This run uses the ASAP7 PDK with modified .lib files. The gates' delay, capacitance and power values were changed, so the results differ from those of the original ASAP7. The other PDK files (.lef, .gds, wire RC) are unchanged.

### src/rtl/ldst_sequencer.sv
// LD/SD sequencer: decode imm, form rs1+imm, run one data-memory request/response, write back LD data.
// Latency start->done: SD 3 cycles, LD 5 cycles; mem_ready stretches REQ, mem_rvalid stretches WAIT up to TIMEOUT_CYCLES.
// Backpressure: start is ignored while busy. LDST_MISALIGN_TRAP_EN makes addr[2:0]!=0 a fault with no request.
module ldst_sequencer #(
   parameter int XLEN           = 64,
   parameter int TIMEOUT_CYCLES = 16
) (
   input  logic            clk,
   input  logic            reset,
   input  logic            start,
   input  logic [31:0]     instruction,
   input  logic [XLEN-1:0] rs1_val,
   input  logic [XLEN-1:0] rs2_val,
   output logic            busy,
   output logic            done,
   output logic            fault,
   output logic            mem_req,
   output logic            mem_we,
   output logic [XLEN-1:0] mem_addr,
   output logic [XLEN-1:0] mem_wdata,
   input  logic            mem_ready,
   input  logic            mem_rvalid,
   input  logic [XLEN-1:0] mem_rdata,
   output logic            rd_we,
   output logic [4:0]      rd_addr,
   output logic [XLEN-1:0] rd_data
);
   localparam int CW = $clog2(TIMEOUT_CYCLES + 1);

   typedef enum logic [2:0] {S_IDLE, S_DECODE, S_REQ, S_WAIT, S_WB, S_DONE} state_t;

   state_t          state, state_nxt;
   logic [6:0]      op_q;
   logic [2:0]      f3_q;
   logic [4:0]      rd_q;
   logic [11:0]     immhi_q;
   logic [XLEN-1:0] addr_q, wdata_q, rdata_q;
   logic            is_sd_q, fault_q;
   logic [CW-1:0]   cnt_q;

   logic            is_ld, is_sd, bad_op, misalign, timeout;
   logic [11:0]     imm12;
   logic [XLEN-1:0] addr_sum;
   // register-index fields are unused: operands arrive already read as rs1_val/rs2_val
   logic            unused_rs_fields;

   assign unused_rs_fields = ^instruction[19:15];

   assign is_ld    = (op_q == 7'b0000011) && (f3_q == 3'b011);
   assign is_sd    = (op_q == 7'b0100011) && (f3_q == 3'b011);
   assign bad_op   = !(is_ld || is_sd);
   assign imm12    = is_sd ? {immhi_q[11:5], rd_q} : immhi_q;
   assign addr_sum = addr_q + {{(XLEN-12){imm12[11]}}, imm12};
   assign timeout  = (cnt_q == CW'(TIMEOUT_CYCLES - 1));
`ifdef LDST_MISALIGN_TRAP_EN
   assign misalign = (addr_sum[2:0] != 3'b000);
`else
   assign misalign = 1'b0;
`endif

   always_ff @(posedge clk) begin
      if (reset) state <= S_IDLE;
      else       state <= state_nxt;
   end

   always_comb begin
      state_nxt = state;
      case (state)
         S_IDLE:   if (start) state_nxt = S_DECODE;
         S_DECODE: state_nxt = (bad_op || misalign) ? S_DONE : S_REQ;
         S_REQ:    if (mem_ready) state_nxt = is_sd_q ? S_DONE : S_WAIT;
         S_WAIT: begin
            if (mem_rvalid)   state_nxt = S_WB;
            else if (timeout) state_nxt = S_DONE;
         end
         S_WB:     state_nxt = S_DONE;
         S_DONE:   state_nxt = S_IDLE;
         default:  state_nxt = S_IDLE;
      endcase
   end

   always_comb begin
      busy    = (state != S_IDLE);
      done    = (state == S_DONE);
      fault   = (state == S_DONE) && fault_q;
      mem_req = (state == S_REQ);
      mem_we  = (state == S_REQ) && is_sd_q;
      rd_we   = (state == S_WB) && (rd_q != 5'd0);
   end

   assign mem_addr  = addr_q;
   assign mem_wdata = wdata_q;
   assign rd_addr   = rd_q;
   assign rd_data   = rdata_q;

   // addr_q holds rs1 until DECODE, then the effective address
   always_ff @(posedge clk) begin
      if (reset) begin
         op_q    <= '0;
         f3_q    <= '0;
         rd_q    <= '0;
         immhi_q <= '0;
         addr_q  <= '0;
         wdata_q <= '0;
         rdata_q <= '0;
         is_sd_q <= 1'b0;
         fault_q <= 1'b0;
         cnt_q   <= '0;
      end else begin
         case (state)
            S_IDLE: if (start) begin
               op_q    <= instruction[6:0];
               f3_q    <= instruction[14:12];
               rd_q    <= instruction[11:7];
               immhi_q <= instruction[31:20];
               addr_q  <= rs1_val;
               wdata_q <= rs2_val;
               fault_q <= 1'b0;
            end
            S_DECODE: begin
               addr_q  <= addr_sum;
               is_sd_q <= is_sd;
               fault_q <= bad_op || misalign;
            end
            S_REQ: cnt_q <= '0;
            S_WAIT: begin
               cnt_q <= cnt_q + 1'b1;
               if (mem_rvalid)   rdata_q <= mem_rdata;
               else if (timeout) fault_q <= 1'b1;
            end
            default: ;
         endcase
      end
   end
endmodule

### config.mk
export PLATFORM = asap7
export DESIGN_NAME = ldst_sequencer
export DESIGN_NICKNAME = d
export VERILOG_FILES = /design/src/rtl/ldst_sequencer.sv
export SDC_FILE = /design/constraint.sdc
export NUM_CORES = 1
export LEC_CHECK = 0
export BC_NLDM_LIB_FILES = /design/modified/asap7sc7p5t_AO_RVT_FF_nldm_211120.lib /design/modified/asap7sc7p5t_INVBUF_RVT_FF_nldm_220122.lib /design/modified/asap7sc7p5t_OA_RVT_FF_nldm_211120.lib /design/modified/asap7sc7p5t_SIMPLE_RVT_FF_nldm_211120.lib /design/modified/asap7sc7p5t_SEQ_RVT_FF_nldm_220123.lib
export BUFFER_PORTS_ARGS = -buffer_cell BUFx4_ASAP7_75t_R
export CORE_MARGIN = 1.5
export CORE_UTILIZATION = 60
export CORNER = BC
export DETAILED_ROUTE_END_ITERATION = 7
export PLACE_DENSITY = 0.89
export SLEW_MARGIN = 20
export SYNTH_ARGS = -nofsm -noshare
export SYNTH_HDL_FRONTEND = slang
export SYNTH_SLANG_ARGS = --single-unit
### constraint.sdc
# times in ps, capacitances in fF
create_clock -name clk -period 902 [get_ports clk]
set_clock_uncertainty 20 [all_clocks]
set_input_delay 180.4 -clock clk [delete_from_list [all_inputs] [get_ports clk]]
set_output_delay 180.4 -clock clk [all_outputs]
set_load 1 [all_outputs]
### asap7_excerpts/config.mk
# From asap7/config.mk (excerpt)
# A value set with ?= is a default, which the design's own settings replace.
export DONT_USE_CELLS          = *x1p*_ASAP7* *xp*_ASAP7*
export DONT_USE_CELLS          += SDF* ICG*
export PLACE_DENSITY ?= 0.60
export MIN_ROUTING_LAYER       ?= M2
export MIN_CLK_ROUTING_LAYER   ?= M4
export MAX_ROUTING_LAYER       ?= M7
### asap7_excerpts/tech.lef
# From asap7/lef/asap7_tech_1x_201209.lef (excerpt)
LAYER M2
  TYPE ROUTING ;
  DIRECTION HORIZONTAL ;
  WIDTH 0.018 ;
  PITCH 0.045 0.036 ;
END M2
LAYER M3
  TYPE ROUTING ;
  DIRECTION VERTICAL ;
  PITCH 0.036 ;
  WIDTH 0.018 ;
END M3
LAYER M4
  TYPE ROUTING ;
  DIRECTION HORIZONTAL ;
  PITCH 0.048 ;
  WIDTH 0.024 ;
END M4
LAYER M5
  TYPE ROUTING ;
  DIRECTION VERTICAL ;
  PITCH 0.048 ;
  WIDTH 0.024 ;
END M5
LAYER M6
  TYPE ROUTING ;
  DIRECTION HORIZONTAL ;
  PITCH 0.064 ;
  WIDTH 0.032 ;
END M6
LAYER M7
  TYPE ROUTING ;
  DIRECTION VERTICAL ;
  PITCH 0.064 ;
  WIDTH 0.032 ;
  TYPE ROUTING ;
  DIRECTION VERTICAL ;
END M7
# From asap7/lef/asap7sc7p5t_28_R_1x_220121a.lef (excerpt)
SITE asap7sc7p5t
  CLASS CORE ;
  SIZE 0.054 BY 0.270 ;
END asap7sc7p5t
### asap7_excerpts/setRC.tcl
# From asap7/setRC.tcl (excerpt)
# Resistance in kohm and capacitance in fF, per um of wire. Final timing uses extracted values instead.
set_layer_rc -layer M2 -resistance 4.62311E-02 -capacitance 1.84542E-01
set_layer_rc -layer M3 -resistance 3.63251E-02 -capacitance 1.53955E-01
set_layer_rc -layer M4 -resistance 2.03083E-02 -capacitance 1.89434E-01
set_layer_rc -layer M5 -resistance 1.93005E-02 -capacitance 1.71593E-01
set_layer_rc -layer M6 -resistance 1.18619E-02 -capacitance 1.76146E-01
set_layer_rc -layer M7 -resistance 1.25311E-02 -capacitance 1.47030E-01
set_wire_rc -signal -resistance 3.23151E-02 -capacitance 1.73323E-01
set_wire_rc -clock -resistance 5.13971E-02 -capacitance 1.44549E-01
### asap7_excerpts/modified/cells.lib
/* Modified .lib (not the original ASAP7 values) */
/* Excerpt of the modified library that the flow read. It holds, for a selection of cell families,
   the type with the most instances after synthesis of run 1. Some cells of the worst setup path
   after layout of run 1 are included. Some of that path's arcs have their delay table, with only
   the index points near the path's slews and loads. The other tables are samples, cut to their
   first index points. Units and nominal conditions, the same in each file, are given once.
   Everything else is left out. */
/* /design/modified/asap7sc7p5t_AO_RVT_FF_nldm_211120.lib (modified) */
library (asap7sc7p5t_AO_RVT_FF_nldm_211120) {
  delay_model : table_lookup;
  capacitive_load_unit (1,ff);
  leakage_power_unit : "1pW";
  time_unit : "1ps";
  voltage_unit : "1V";
  nom_voltage : 0.77;
  lu_table_template (delay_template_7x7_x1) {
    variable_1 : input_net_transition;
    variable_2 : total_output_net_capacitance;
  }
  power_lut_template (power_template_7x7_x1) {
    variable_1 : input_transition_time;
    variable_2 : total_output_net_capacitance;
  }
  cell (AO21x1_ASAP7_75t_R) {
    area : 0.08748;
    leakage_power () {
      value : 99.2383;
    }
    pin (Y) {
      direction : output;
      function : "(A1 * A2) + (B)";
      timing () {
        related_pin : "A1";
        timing_sense : positive_unate;
        timing_type : combinational;
        cell_rise (delay_template_7x7_x1) {
          index_1 ("5, 10, 20");
          index_2 ("0.72, 1.44");
          values ( \
            "18.7044, 22.1549", \
            "20.0362, 23.4924", \
            "22.2412, 25.7607" \
          );
        }
      }
      internal_power () {
        related_pin : "B";
        when : "(!A1 * !A2)";
        rise_power (power_template_7x7_x1) {
          index_1 ("5, 10, 20");
          index_2 ("0.72, 1.44");
          values ( \
            "0.134528, 0.140857", \
            "0.128069, 0.133276", \
            "0.124286, 0.129007" \
          );
        }
      }
    }
    pin (A1) {
      direction : input;
      capacitance : 0.601408;
      rise_capacitance : 0.601408;
      fall_capacitance : 0.593249;
    }
    pin (A2) {
      direction : input;
      capacitance : 0.615148;
      rise_capacitance : 0.615148;
      fall_capacitance : 0.614981;
    }
    pin (B) {
      direction : input;
      capacitance : 0.615429;
      rise_capacitance : 0.608013;
      fall_capacitance : 0.615429;
    }
  }
}
/* /design/modified/asap7sc7p5t_INVBUF_RVT_FF_nldm_220122.lib (modified) */
library (asap7sc7p5t_INVBUF_RVT_FF_nldm_211120) {
  lu_table_template (delay_template_7x7_x1) {
    variable_1 : input_net_transition;
    variable_2 : total_output_net_capacitance;
  }
  cell (BUFx2_ASAP7_75t_R) {
    area : 0.0729;
    leakage_power () {
      value : 71.3225;
    }
    pin (Y) {
      direction : output;
      function : "A";
    }
    pin (A) {
      direction : input;
      capacitance : 0.467404;
      rise_capacitance : 0.467404;
      fall_capacitance : 0.467132;
    }
  }
  cell (BUFx4_ASAP7_75t_R) {
    area : 0.10206;
    pin (Y) {
      direction : output;
      function : "A";
      timing () {
        related_pin : "A";
        timing_sense : positive_unate;
        timing_type : combinational;
        cell_rise (delay_template_7x7_x1) {
          index_1 ("10, 20");
          index_2 ("2.88, 5.76");
          values ( \
            "29.0444, 33.1139", \
            "33.688, 37.6292" \
          );
        }
      }
    }
    pin (A) {
      direction : input;
      capacitance : 0.471392;
      rise_capacitance : 0.471392;
      fall_capacitance : 0.471006;
    }
  }
  cell (INVx1_ASAP7_75t_R) {
    area : 0.04374;
    leakage_power () {
      value : 28.0499;
    }
    pin (Y) {
      direction : output;
      function : "!A";
      timing () {
        related_pin : "A";
        timing_sense : negative_unate;
        timing_type : combinational;
        cell_rise (delay_template_7x7_x1) {
          index_1 ("20, 40, 80");
          index_2 ("0.72, 1.44");
          values ( \
            "11.466, 15.2521", \
            "15.289, 20.3098", \
            "20.5496, 27.4431" \
          );
        }
      }
    }
    pin (A) {
      direction : input;
      capacitance : 0.567484;
      rise_capacitance : 0.567453;
      fall_capacitance : 0.567484;
    }
  }
}
/* /design/modified/asap7sc7p5t_OA_RVT_FF_nldm_211120.lib (modified) */
library (asap7sc7p5t_OA_RVT_FF_nldm_211120) {
  lu_table_template (delay_template_7x7_x1) {
    variable_1 : input_net_transition;
    variable_2 : total_output_net_capacitance;
  }
  power_lut_template (power_template_7x7_x1) {
    variable_1 : input_transition_time;
    variable_2 : total_output_net_capacitance;
  }
  cell (OA211x2_ASAP7_75t_R) {
    area : 0.11664;
    leakage_power () {
      value : 85.6986;
    }
    pin (Y) {
      direction : output;
      function : "(A1 * B * C) + (A2 * B * C)";
      timing () {
        related_pin : "A1";
        timing_sense : positive_unate;
        timing_type : combinational;
        cell_rise (delay_template_7x7_x1) {
          index_1 ("5, 10, 20");
          index_2 ("1.44, 2.88");
          values ( \
            "18.391, 21.1313", \
            "19.7398, 22.3891", \
            "22.3365, 25.0502" \
          );
        }
      }
      internal_power () {
        related_pin : "C";
        when : "(!A1 * A2 * B)";
        rise_power (power_template_7x7_x1) {
          index_1 ("5, 10");
          index_2 ("1.44, 2.88");
          values ( \
            "0.266058, 0.273013", \
            "0.263591, 0.270311" \
          );
        }
      }
    }
    pin (A1) {
      direction : input;
      capacitance : 0.530343;
      rise_capacitance : 0.525906;
      fall_capacitance : 0.530343;
    }
    pin (A2) {
      direction : input;
      capacitance : 0.559011;
      rise_capacitance : 0.558666;
      fall_capacitance : 0.559011;
    }
    pin (B) {
      direction : input;
      capacitance : 0.428277;
      rise_capacitance : 0.428277;
      fall_capacitance : 0.421685;
    }
    pin (C) {
      direction : input;
      capacitance : 0.438316;
      rise_capacitance : 0.438316;
      fall_capacitance : 0.430359;
    }
  }
}
/* /design/modified/asap7sc7p5t_SIMPLE_RVT_FF_nldm_211120.lib (modified) */
library (asap7sc7p5t_SIMPLE_RVT_FF_nldm_250407) {
  lu_table_template (delay_template_7x7) {
    variable_1 : input_net_transition;
    variable_2 : total_output_net_capacitance;
  }
  cell (AND2x2_ASAP7_75t_R) {
    area : 0.08748;
    cell_leakage_power : 100.528;
    leakage_power () {
      value : 100.528;
    }
    pin (Y) {
      direction : output;
      function : "(A * B)";
      timing () {
        related_pin : "A";
        timing_sense : positive_unate;
        timing_type : combinational;
        cell_rise (delay_template_7x7) {
          index_1 ("5, 10, 20");
          index_2 ("1.44, 2.88");
          values ( \
            "15.686, 18.3719", \
            "16.733, 19.4163", \
            "18.6015, 21.2991" \
          );
        }
      }
    }
    pin (A) {
      direction : input;
      capacitance : 0.52594;
      rise_capacitance : 0.52594;
      fall_capacitance : 0.515439;
    }
    pin (B) {
      direction : input;
      capacitance : 0.53662;
      rise_capacitance : 0.535809;
      fall_capacitance : 0.53662;
    }
  }
  cell (MAJx2_ASAP7_75t_R) {
    area : 0.13122;
    cell_leakage_power : 161.507;
    leakage_power () {
      value : 161.507;
    }
    pin (Y) {
      direction : output;
      function : "(A * B) + (A * C) + (B * C)";
      timing () {
        related_pin : "A";
        timing_sense : positive_unate;
        timing_type : combinational;
        cell_rise (delay_template_7x7) {
          index_1 ("5, 10");
          index_2 ("1.44, 2.88, 5.76");
          values ( \
            "14.9038, 17.2096, 21.1541", \
            "16.1991, 18.5013, 22.4363" \
          );
        }
      }
    }
    pin (A) {
      direction : input;
      capacitance : 0.488466;
      rise_capacitance : 0.488466;
      fall_capacitance : 0.488239;
    }
    pin (B) {
      direction : input;
      capacitance : 0.925518;
      rise_capacitance : 0.917341;
      fall_capacitance : 0.925518;
    }
    pin (C) {
      direction : input;
      capacitance : 0.797024;
      rise_capacitance : 0.795137;
      fall_capacitance : 0.797024;
    }
  }
  cell (NAND2x1_ASAP7_75t_R) {
    area : 0.08748;
    cell_leakage_power : 86.8971;
    leakage_power () {
      value : 86.8971;
    }
    pin (Y) {
      direction : output;
      function : "(!A) + (!B)";
      timing () {
        related_pin : "A";
        timing_sense : negative_unate;
        timing_type : combinational;
        cell_rise (delay_template_7x7) {
          index_1 ("5, 10, 20");
          index_2 ("0.72, 1.44");
          values ( \
            "6.97945, 8.78148", \
            "8.45458, 10.2674", \
            "11.0649, 13.2218" \
          );
        }
      }
    }
    pin (A) {
      direction : input;
      capacitance : 0.981872;
      rise_capacitance : 0.981872;
      fall_capacitance : 0.951232;
    }
    pin (B) {
      direction : input;
      capacitance : 0.9833;
      rise_capacitance : 0.981835;
      fall_capacitance : 0.9833;
    }
  }
  cell (NOR2x1_ASAP7_75t_R) {
    area : 0.08748;
    cell_leakage_power : 50.9189;
    leakage_power () {
      value : 50.9189;
    }
    pin (Y) {
      direction : output;
      function : "(!A * !B)";
      timing () {
        related_pin : "A";
        timing_sense : negative_unate;
        timing_type : combinational;
        cell_rise (delay_template_7x7) {
          index_1 ("5, 10");
          index_2 ("0.72, 1.44");
          values ( \
            "8.78647, 11.2328", \
            "10.3647, 12.8891" \
          );
        }
      }
    }
    pin (A) {
      direction : input;
      capacitance : 0.806186;
      rise_capacitance : 0.779035;
      fall_capacitance : 0.806186;
    }
    pin (B) {
      direction : input;
      capacitance : 0.817101;
      rise_capacitance : 0.817101;
      fall_capacitance : 0.81565;
    }
  }
  cell (OR2x2_ASAP7_75t_R) {
    area : 0.08748;
    cell_leakage_power : 117.479;
    leakage_power () {
      value : 117.479;
    }
    pin (Y) {
      direction : output;
      function : "(A) + (B)";
    }
    pin (A) {
      direction : input;
      capacitance : 0.533931;
      rise_capacitance : 0.522205;
      fall_capacitance : 0.533931;
    }
    pin (B) {
      direction : input;
      capacitance : 0.531999;
      rise_capacitance : 0.531999;
      fall_capacitance : 0.531468;
    }
  }
  cell (OR3x1_ASAP7_75t_R) {
    area : 0.08748;
    pin (Y) {
      direction : output;
      function : "(A) + (B) + (C)";
      timing () {
        related_pin : "C";
        timing_sense : positive_unate;
        timing_type : combinational;
        cell_fall (delay_template_7x7) {
          index_1 ("80, 160, 320");
          index_2 ("2.88, 5.76");
          values ( \
            "54.5527, 66.1184", \
            "65.2832, 77.1556", \
            "83.6785, 96.1674" \
          );
        }
      }
    }
    pin (A) {
      direction : input;
      capacitance : 0.607936;
      rise_capacitance : 0.607936;
      fall_capacitance : 0.606794;
    }
    pin (B) {
      direction : input;
      capacitance : 0.570264;
      rise_capacitance : 0.559358;
      fall_capacitance : 0.570264;
    }
    pin (C) {
      direction : input;
      capacitance : 0.601029;
      rise_capacitance : 0.588842;
      fall_capacitance : 0.601029;
    }
  }
  cell (XNOR2x2_ASAP7_75t_R) {
    area : 0.16038;
    cell_leakage_power : 145.103;
    leakage_power () {
      value : 145.103;
    }
    pin (Y) {
      direction : output;
      function : "(A * B) + (!A * !B)";
      timing () {
        related_pin : "A";
        timing_sense : non_unate;
        timing_type : combinational;
        cell_rise (delay_template_7x7) {
          index_1 ("5, 10");
          index_2 ("1.44, 2.88");
          values ( \
            "19.9059, 22.0826", \
            "21.0151, 23.197" \
          );
        }
      }
    }
    pin (A) {
      direction : input;
      capacitance : 0.876614;
      rise_capacitance : 0.871422;
      fall_capacitance : 0.876614;
    }
    pin (B) {
      direction : input;
      capacitance : 0.821615;
      rise_capacitance : 0.821615;
      fall_capacitance : 0.743756;
    }
  }
}
/* /design/modified/asap7sc7p5t_SEQ_RVT_FF_nldm_220123.lib (modified) */
library (asap7sc7p5t_SEQ_RVT_FF_nldm_220123) {
  lu_table_template (delay_template_7x7) {
    variable_1 : input_net_transition;
    variable_2 : total_output_net_capacitance;
  }
  power_lut_template (passive_power_template_7x1) {
    variable_1 : input_transition_time;
  }
  cell (DFFHQNx1_ASAP7_75t_R) {
    area : 0.2916;
    leakage_power () {
      value : 99.4607;
    }
    pin (QN) {
      direction : output;
      function : "IQN";
      timing () {
        related_pin : "CLK";
        timing_sense : non_unate;
        timing_type : rising_edge;
        cell_rise (delay_template_7x7) {
          index_1 ("10, 20, 40");
          index_2 ("2.88, 5.76, 11.52");
          values ( \
            "73.1599, 88.3274, 114.84", \
            "77.4734, 92.6094, 119.098", \
            "83.632, 98.7662, 125.254" \
          );
        }
      }
    }
    pin (CLK) {
      direction : input;
      capacitance : 0.438488;
      rise_capacitance : 0.434657;
      fall_capacitance : 0.438488;
      internal_power () {
        when : "(!D * !QN)";
        fall_power (passive_power_template_7x1) {
          index_1 ("5, 10");
          values ( \
            "0.656944, 0.651641" \
          );
        }
      }
    }
    pin (D) {
      direction : input;
      capacitance : 0.521934;
      rise_capacitance : 0.521934;
      fall_capacitance : 0.520175;
    }
    ff (IQN,IQNN) {
      clocked_on : "CLK";
      next_state : "!D";
    }
  }
}
# results with the modified .lib
Cells and area after synthesis of run 1, for the excerpt's cell types
Instances and area: INVx1 (count 253, area 11.066 um2); DFFHQNx1 (count 229, area 66.776 um2); OA211x2 (count 200, area 23.328 um2); BUFx2 (count 171, area 12.466 um2); AO21x1 (count 155, area 13.559 um2); OR2x2 (count 106, area 9.273 um2); NAND2x1 (count 95, area 8.311 um2); OR3x1 (count 75, area 6.561 um2); XNOR2x2 (count 65, area 10.425 um2); AND2x2 (count 54, area 4.724 um2); NOR2x1 (count 49, area 4.287 um2); MAJx2 (count 10, area 1.312 um2); types not in the excerpt (33) (count 456, area 54.310 um2); all cells (count 1918, area 226.398 um2).

Slew, load and delay along the final worst setup path of run 1
Extracted parasitics: loads include the wires, and delays are computed at the effective capacitance, not at the whole load.

Path kind: register -> output. Launch clock arrival: 117.9 ps.

Arcs: DFFHQNx1 (arc CLK->QN, edge in and out rise->rise, input wire delay 0.0 ps, input transition 17.2 ps, load 10.98 fF, cell delay 114.2 ps, arrival at the output 232.1 ps); INVx1 (arc A->Y, edge in and out rise->fall, input wire delay 0.5 ps, input transition 123.5 ps, load 11.34 fF, cell delay 79.5 ps, arrival at the output 312.1 ps); OR3x1 (arc C->Y, edge in and out fall->fall, input wire delay 1.6 ps, input transition 110.6 ps, load 3.73 fF, cell delay 61.8 ps, arrival at the output 375.6 ps); INVx1 (arc A->Y, edge in and out fall->rise, input wire delay 0.8 ps, input transition 38.9 ps, load 0.56 fF, cell delay 14.0 ps, arrival at the output 390.3 ps); BUFx4 (arc A->Y, edge in and out rise->rise, input wire delay 0.0 ps, input transition 16.2 ps, load 1.97 fF, cell delay 30.6 ps, arrival at the output 421.0 ps).

Arrival time: 421.4 ps. Required time: 701.6 ps. Setup slack: 280.2 ps.

# results with the modified .lib
==> run_results.csv, run 1 <==
group,metric,value,unit
setup_path,end_kind,"output port",
global_route,grt_use_total,0.1497,
clocking,post-cts-setup-buffer-count,0,
synth,synth_adder_area_share,0.005796,
clocking,cts.htree.levels,1,
drt,m4_length,1.099,mm
placement,placedCellCount,2321,
clocking,cts_sinks,229,
clocking,clkSlewWorstSetupHoldPaths,17,ps
placement,portBuffers,426,
synth,ys_async_sr_fraction,0,
outcome,status,"complete, no violations",
drt,wl_m2,2.149,mm
synth,synthesis.area,226.4,um^2
finish,stdcell_count,2375,
sta,whs,48.84,ps
synth,yosysWarnings,1,
synth,yosys_register_bits,229,
pwr,p_int,1.452,mW
setup_path,cp.arrival,421,ps
drt,drtIter0Drc,657,
sta,slew_violations,0,
sta,rsz0062_at_grt,"no",
drt,drt_wl_total,6.600,mm
clocking,ctsResizeCount,0,
synth,yosys-top-cells-area,"DFFHQNx1 (29%), OA211x2 (10%), AO21x1 (6.0%)",
floorplanning,ioPinCount,432,
finish,syn2layout_area_growth,19.33,%
clocking,cts_buffers,30,
synth,synth_simple_gate_area_frac,0.2291,
drt,routed_via_density,8.356,
synth,yosysMostFrequentCell,"INVx1",
synth,synth_compound_area_frac,0.3060,
sta,slew_headroom,0.09921,
sta,setup_viol,0,
sta,tightest_slew,288.3,ps
finish,drive_above_1_share,0.4872,
floorplanning,start_util,0.6092,
setup_path,worstPathMaxFanout,15,
synth,synthTopCellsByCount,"INVx1 (253), DFFHQNx1 (229), OA211x2 (200)",
pwr,irDropWorstVdd,2.325,mV
finish,n_antenna_cell,0,
clocking,clk_latency,119,ps
floorplanning,num_rows,71,
drt,wl_per_cell,2.779,um
hold_path,worst_hold_path_type,"register to register",
floorplanning,die_w,22.42,um
pwr,leakage,168.9,nW
synth,synth.avg_cell_area,0.1180,um^2
synth,ys.flop_type,"DFFHQNx1",
synth,synth.distinct_cells,45,
clocking,postCtsHoldBufs,0,
drt,remaining_drc_errors,0,
pwr,switching_share,0.3650,
sta,layout_min_cycle_time,621.8,ps
pwr,power_switching,0.8344,mW
synth,synth_area_leader_cell,"DFFHQNx1",
global_route,grt_max_degree,120,
drt,ant_nets,0,
drt,dr.pass1.iters,6,
floorplanning,die_h,22.42,um
pwr,power.share.combinational,0.592,
setup_path,critPathRequiredTime,702,ps
pwr,power_frac_clock,0.129,
global_route,grt_pass1_wl,9.802,mm
drt,wl_m3,3.019,mm
sta,min_period_over_period,0.6893,
global_route,globalRouteOverflowTotal,0,
clocking,cts_tree,"done",
floorplanning,core,371.6,um^2
synth,synth_cells,1918,
synth,yosysSeqAreaShare,0.2950,
drt,num_vias,19845,
finish,final_area,270.2,um^2
clocking,cts.path.max_buffers,3,
placement,dp_slack,333.2,ps
placement,dpl.hpwl,4.922,mm
pwr,sequentialPowerShare,0.279,
setup_path,startpoint_type,"register",
run,maxCapViolCount,0,
finish,nets,2442,
synth,synth_comb_area_leader,"compound AO/OA/AOI/OAI gates",
clocking,cts-root-buf,"BUFx4",
sta,postLayoutSetupSlackWorst,280.2,ps
synth,synth_top_area_frac,0.2950,
floorplanning,dieArea,502.8,um^2
sta,fmax,1608,MHz
global_route,grt_pass1_vias,17119,
synth,syn-num-nets,2147,
sta,report.final.hold_viol_count,0,
placement,dpl-instance-area,262.3,um^2
pwr,pwr_density_cell,8462,nW/um^2
setup_path,path_class,"register to output port",
synth,synth_xor_area_frac,0.05809,
setup_path,reg2reg_slack,302,ps
sta,tns,0,ps
placement,gp_congestion,0.6177,
## per-stage QoR
step | power, mW | util
2_1_floorplan | 1.705 | -
3_3_place_gp | 1.962 | 0.7059
3_5_place_dp | 1.976 | 0.7059
4_1_cts | 2.264 | 0.7252
5_1_grt | 2.346 | 0.7269
6_report | 2.286 | 0.7269
## per-layer routing
metal | GRT usage | up-vias
M1 | - | 7282
M2 | 0.3257 | 10387
M3 | 0.2913 | 1834
M4 | 0.07400 | 334
M5 | 0.04105 | 4
M6 | 0.0009773 | 4
M7 | 0 | -
## cell families after synthesis
logic type,count (synthesis)
AO/OA/AOI/OAI,615
XOR/XNOR,82
adder cells (fa/ha/maj),10
buffers and inverters,429
flip-flops,229
AND/OR/NAND/NOR,553
## power by group through the flow
stage	Sequential (mW)	Combinational, mW	Clock (mW)
floorplan	0.553	1.15	0
global placement	0.645	1.32	0
detailed placement	0.647	1.33	0
CTS	0.634	1.33	0.295
global route	0.643	1.39	0.310
finish	0.638	1.35	0.296
## worst paths after layout
kind                                     from            end  cells past startpoint
worst max-delay path                 state[0]        mem_req                      4
worst min-delay path            mem_wdata[61]  mem_wdata[61]                      2
worst max register to register    immhi_q[11]   mem_addr[61]                     10
worst min register to register  mem_wdata[61]  mem_wdata[61]                      2
## cell usage in the layout, fill, tap and decap left out, types with 3 or more instances in the layout
| master | n |
|---|---|
| AND2x2 | 54 |
| AND3x1 | 53 |
| AND4x1 | 50 |
| AND5x1 | 23 |
| AO21x1 | 155 |
| AO221x1 | 9 |
| AO22x1 | 3 |
| AO31x2 | 8 |
| AO32x1 | 34 |
| AOI211x1 | 17 |
| AOI21x1 | 23 |
| BUFx2 | 9 |
| BUFx3 | 7 |
| BUFx4 | 429 |
| BUFx4f | 7 |
| BUFx6f | 3 |
| BUFx8 | 27 |
| DFFHQNx1 | 228 |
| INVx1 | 251 |
| INVx2 | 4 |
| INVx3 | 4 |
| MAJx2 | 10 |
| NAND2x1 | 94 |
| NAND3x1 | 15 |
| NOR2x1 | 49 |
| NOR3x1 | 6 |
| OA211x2 | 200 |
| OA21x2 | 107 |
| OA22x2 | 9 |
| OA31x2 | 5 |
| OAI21x1 | 28 |
| OAI22x1 | 8 |
| OR2x2 | 106 |
| OR3x1 | 74 |
| OR4x1 | 17 |
| OR5x1 | 6 |
| XNOR2x2 | 65 |
| XOR2x2 | 17 |
## layout make-up
type	count	area (um^2)
clock buffer	46	6.503
fill	1827	101.5
inverter	254	11.17
clock inverter	6	0.6853
sequential	229	66.81
tap	142	4.141
multi-input combinational	1260	135.7
timing repair buffer	438	45.17
## critical path, stage by stage (launching register included)
cell	delay [ps]
DFFHQNx1	114
INVx1	79
OR3x1	62
INVx1	14
BUFx4	31
## registers in the layout, indices dropped and copies added, names as in the netlist
signal / count
f3_q: 3
op_q: 7
state: 3
is_sd_q: 1
immhi_q: 12
rd_data: 64
cnt_q: 5
mem_addr: 64
mem_wdata: 64
fault_q: 1
rd_addr: 5
(Power assumes the default switching activity.)
==> inputs of run 2 (changes only) <==
Settings changed: CORE_UTILIZATION 60 to 56, PLACE_DENSITY 0.89 to 0.84.
Clock period 902 ps to 600 ps, I/O delays scaled along.
# results with the modified .lib
==> run 2 against run 1 <==
Setup slack worse by 240 ps. Largest power group unchanged. Die area is 6.2% higher. Sequential power is 49% higher. Sequential cell count stayed put. Via count is 2.9% higher. Power is 50% higher. Critical path type unchanged.
==> run_results.csv, run 2 (synthesis results as in run 1) <==
group,metric,value,unit
clocking,cts.path.max_buffers,3,
clocking,clk_latency,116,ps
pwr,power_switching,1.262,mW
sta,report.final.hold_viol_count,0,
pwr,irDropWorstVdd,3.592,mV
sta,min_period_over_period,0.9297,
setup_path,worstSetupStartpoint,"state[0]",
finish,fillers,1960,
floorplanning,core,401.4,um^2
pwr,pwr_density_cell,12360,nW/um^2
finish,fin_util,0.6921,
finish,syn2layout_area_growth,22.69,%
placement,dpl.hpwl,5.026,mm
pwr,power,3.432,mW
finish,stdcell_count,2476,
floorplanning,die_w,23.11,um
setup_path,cp_slowest_cell,"DFFHQNx1",
pwr,power_frac_clock,0.129,
drt,drtIter0Drc,643,
global_route,globalRouteOverflowTotal,0,
sta,fmax,1793,MHz
sta,whs,13.03,ps
floorplanning,ioPinCount,432,
setup_path,critPathRequiredTime,460,ps
hold_path,hold_depth,3,
floorplanning,die_h,23.11,um
clocking,cts_sinks,229,
drt,dr.pass1.iters,6,
global_route,grt_use_total,0.1421,
sta,tightest_slew,205.6,ps
setup_path,crit_path_frequent_cell,"INVx1",
run,maxCapViolCount,0,
setup_path,worstPathBufferInverterCount,3,
pwr,sequentialPowerShare,0.278,
finish,seq_area,66.81,um^2
clocking,cts_buffers,30,
clocking,ctsResizeCount,0,
clocking,cts-root-buf,"BUFx4",
setup_path,cp.arrival,418,ps
global_route,grt_pass1_wl,9.798,mm
drt,ant_nets,0,
global_route,grt_pass1_vias,17314,
finish,layout_commonest_cell,"BUFx4",
pwr,switching_share,0.3677,
sta,layout_min_cycle_time,557.8,ps
pwr,power.share.combinational,0.594,
floorplanning,start_util,0.5641,
finish,n_antenna_cell,0,
finish,layout_common_cells,"BUFx4 (429), INVx1 (251), DFFHQNx1 (228)",
outcome,status,"complete, no violations",
setup_path,path_class,"register to output port",
clocking,cts.htree.levels,1,
clocking,clkSlewWorstSetupHoldPaths,18,ps
placement,placedCellCount,2338,
hold_path,worst_hold_path_type,"primary input to register",
finish,drive_above_1_share,0.5082,
setup_path,critPathMaxStageDelay,114,ps
setup_path,end_kind,"output port",
setup_path,r2r-start,"f3_q[1]",
drt,wl_per_cell,2.747,um
finish,nets,2536,
pwr,p_int,2.170,mW
setup_path,cp_top_family,"buffers and inverters",
sta,postLayoutSetupSlackWorst,42.17,ps
floorplanning,num_rows,74,
sta,rsz0062_at_grt,"no",
finish,final_area,277.8,um^2
drt,drt_wl_total,6.801,mm
setup_path,crit_cells,4,
finish,multiInputGateArea,135.7,um^2
sta,slew_violations,0,
hold_path,hp-start,"rs1_val[42]",
placement,dp_slack,54.97,ps
setup_path,startpoint_type,"register",
sta,setup_viol,0,
placement,dpl-instance-area,263.9,um^2
setup_path,crit_chain,"INVx1 > OR3x1 > INVx1 > BUFx4",
sta,slew_headroom,0.3575,
setup_path,worstPathMaxFanout,15,
drt,num_vias,20416,
placement,portBuffers,426,
clocking,cts_tree,"done",
global_route,grt_max_degree,82,
clocking,postCtsHoldBufs,11,
setup_path,rr_worst_depth,11,
clocking,post-cts-setup-buffer-count,0,
pwr,leakage,173.1,nW
floorplanning,dieArea,533.9,um^2
sta,tns,0,ps
placement,gp_congestion,0.6183,
drt,remaining_drc_errors,0,
drt,routed_via_density,8.246,
-- run 2: cell type report --
class	count	area share
Clock inverter	6	0.002467
Clock buffer	47	0.02351
Multi-Input combinational cell	1260	0.4885
Sequential cell	229	0.2405
Timing Repair Buffer	532	0.1893
Inverter	254	0.04021
Tap cell	148	0.01554
-- run 2: final timing paths --
path,to,slack [ps]
worst max-delay path,mem_req,42
worst max register to register,mem_addr[61],51
worst min-delay path,mem_addr[42],13
worst min register to register,mem_wdata[54],49
-- run 2: power groups by stage --
stage	combinational [mW]	sequential, mW	clock, mW
finish	2.04	0.953	0.441
global route	2.11	0.964	0.464
CTS	2.01	0.949	0.442
detailed placement	2.00	0.970	0
global placement	1.99	0.965	0
floorplan	1.73	0.831	0
-- run 2: worst register-to-register path: stages (launching register included) --
cell and delay [ps]:
DFFHQNx1 72, OR2x2 36, OR5x1 89, OR3x2 72
AND2x4 22, AO21x1 27, AO21x1 32, OA211x2 28
AO21x2 39, OR4x1 51, AOI211x1 21, OA31x2 29
-- run 2: layer usage --
layer | track usage | vias up | wire length [um]
M7 | 0 | - | 0
M6 | 0.001384 | 0 | 1
M5 | 0.03645 | 2 | 324
M4 | 0.05700 | 333 | 1007
M3 | 0.2833 | 1866 | 3213
M2 | 0.3148 | 10744 | 2254
M1 | - | 7471 | -
==> inputs of run 3 (changes only) <==
Settings changed: PLACE_DENSITY 0.84 to 0.92, SETUP_SLACK_MARGIN from default to 40.0, SKIP_CTS_REPAIR_TIMING from default to 1.
# results with the modified .lib
==> run 3 against run 2 <==
Power up 0.55%. Count of clock-buffer cells in the layout shrank 2. Hold slack worse by 1.7 ps. Maximum frequency grew 3.0%. Wire length grew 2.9%. First-iteration DRC count shrank 0.93%. Critical path depth increased by 6. Clock power grew 1%. Register-to-register slack improved by 7 ps.
==> run_results.csv, run 3 (synthesis results as in run 1) <==
group,metric,value,unit
sta,tns,0,ps
global_route,grt_pass1_vias,17648,
drt,drtIter0Drc,637,
sta,layout_min_cycle_time,541.4,ps
placement,placedCellCount,2336,
clocking,cts.path.max_buffers,3,
outcome,status,"complete, no violations",
setup_path,cp_top_family,"buffers and inverters",
drt,num_vias,20656,
finish,n_antenna_cell,0,
sta,setup_viol,0,
floorplanning,ioPinCount,432,
pwr,pwr_density_cell,12470,nW/um^2
global_route,grt_use_total,0.1429,
pwr,power.share.combinational,0.594,
setup_path,cp_slowest_cell,"BUFx3",
setup_path,crit_chain,"BUFx6f > BUFx3 > OR3x1 > OA21x2 > AO21x1 > OR2x2 > OR3x1 > NAND2x1 > XNOR2x2 > AOI21x1",
finish,drive_above_1_share,0.5075,
clocking,cts-root-buf,"BUFx4",
setup_path,worstPathBufferInverterCount,2,
finish,stdcell_count,2471,
pwr,power_frac_clock,0.129,
finish,final_area,276.7,um^2
setup_path,critPathRequiredTime,677,ps
pwr,p_int,2.178,mW
clocking,cts_sinks,229,
placement,dpl.hpwl,5.060,mm
finish,nets,2532,
setup_path,r2r-end,"mem_addr[63]",
setup_path,crit_path_frequent_cell,"OR3x1",
sta,report.final.hold_viol_count,0,
hold_path,hp-start,"rs1_val[42]",
drt,ant_nets,0,
pwr,irDropWorstVdd,3.628,mV
setup_path,rr_worst_depth,10,
sta,rsz0062_at_grt,"no",
floorplanning,num_rows,74,
run,maxCapViolCount,0,
clocking,clkSlewWorstSetupHoldPaths,18,ps
placement,portBuffers,426,
drt,m4_length,1.084,mm
placement,dpl-instance-area,263.5,um^2
clocking,clk_latency,121,ps
finish,layout_commonest_cell,"BUFx4",
hold_path,worst_hold_path_type,"primary input to register",
pwr,switching_share,0.3689,
setup_path,r2r-start,"immhi_q[11]",
finish,fin_util,0.6894,
pwr,power,3.451,mW
global_route,globalRouteOverflowTotal,0,
setup_path,cp.arrival,619,ps
drt,wl_m2,2.128,mm
setup_path,worstPathMaxFanout,85,
floorplanning,core,401.4,um^2
setup_path,end_kind,"register",
floorplanning,die_w,23.11,um
floorplanning,dieArea,533.9,um^2
drt,drt_wl_total,7.000,mm
hold_path,hold_path_end,"mem_addr[42]",
sta,slew_violations,0,
setup_path,startpoint_type,"register",
drt,remaining_drc_errors,0,
pwr,leakage,172.3,nW
floorplanning,start_util,0.5641,
finish,layout_common_cells,"BUFx4 (429), INVx1 (251), DFFHQNx1 (228)",
placement,gp_congestion,0.6325,
drt,wl_m3,3.412,mm
global_route,grt_max_degree,113,
sta,tightest_slew,222.2,ps
global_route,grt_pass1_wl,9.878,mm
drt,routed_via_density,8.359,
setup_path,path_class,"register to register",
pwr,power_switching,1.273,mW
clocking,cts_tree,"done",
sta,slew_headroom,0.3056,
floorplanning,die_h,23.11,um
pwr,sequentialPowerShare,0.277,
drt,wl_per_cell,2.833,um
clocking,cts.htree.levels,1,
finish,syn2layout_area_growth,22.22,%
setup_path,reg2reg_slack,59,ps
sta,fmax,1847,MHz
drt,dr.pass1.iters,4,
hold_path,hold_depth,3,
setup_path,critPathMaxStageDelay,97,ps
clocking,cts_buffers,30,
sta,min_period_over_period,0.9024,
==> run 3: cell count changes in the layout (fill, tap and decap cells not counted) <==
cell and change:
INVx4 -1, CKINVDCx10 +1, OR5x1 -1, BUFx2 -2, BUFx3 +1, BUFx6f -3, INVx2 +1, INVx3 +1
OR5x2 +1, BUFx16f -2, CKINVDCx6p67 -1
==> run 3: how the worst max path moves through the flow <==
stage | start | depth (start not counted) | slack [ps] | end
finish | immhi_q[11] | 10 | 59 | mem_addr[63]
global route | f3_q[1] | 12 | 48 | mem_addr[55]
CTS | f3_q[1] | 11 | 51 | mem_addr[61]
detailed placement | f3_q[1] | 11 | 52 | mem_addr[61]
global placement | f3_q[1] | 11 | 60 | mem_addr[61]
floorplan | f3_q[1] | 12 | 93 | mem_addr[61]
==> run 3: through the flow <==
| stage | hold WS [ps] | setup WS [ps] |
|---|---|---|
| final | 11.38 | 58.57 |
| after global routing | 5.226 | 48.18 |
| after CTS | -2.733 | 50.81 |
| after detailed placement | 48.22 | 52.06 |
| after global placement | 48.18 | 59.76 |
| after floorplan | 47.20 | 92.95 |
==> run 3: cell type report <==
class                      instances  area, um^2
multi-input combinational       1260       135.7
fill                            1821       124.7
tap                              148       4.316
clock inverter                     7      0.7290
sequential                       229       66.81
timing repair buffer             528       51.60
clock buffer                      45       6.386
inverter                         254       11.17
==> run 3: worst reg2reg max path: cells and delay by family (launching register included) <==
family	cells	stage delay [ps]
buf+inv	2	195
simple gates	4	140
flops	1	85
compound gates	3	55
xor+xnor	1	24
==> run 3: metal layers <==
| metal | GRT usage | vias to the layer above | part of all wire |
|---|---|---|---|
| M2 | 0.3090 | 10862 | 0.30 |
| M1 | - | 7462 | - |
| M3 | 0.2899 | 1978 | 0.49 |
| M5 | 0.03997 | 2 | 0.052 |
| M7 | 0.001266 | - | 0.00086 |
| M6 | 0 | 2 | 0 |
| M4 | 0.05606 | 350 | 0.15 |
==> run 3: power by group through the flow <==
stage | Sequential, mW | Combinational, mW | Clock [mW]
detailed placement | 0.970 | 2.00 | 0
global route | 0.966 | 2.11 | 0.467
floorplan | 0.831 | 1.73 | 0
finish | 0.955 | 2.05 | 0.446
global placement | 0.965 | 1.98 | 0
CTS | 0.950 | 2.01 | 0.442
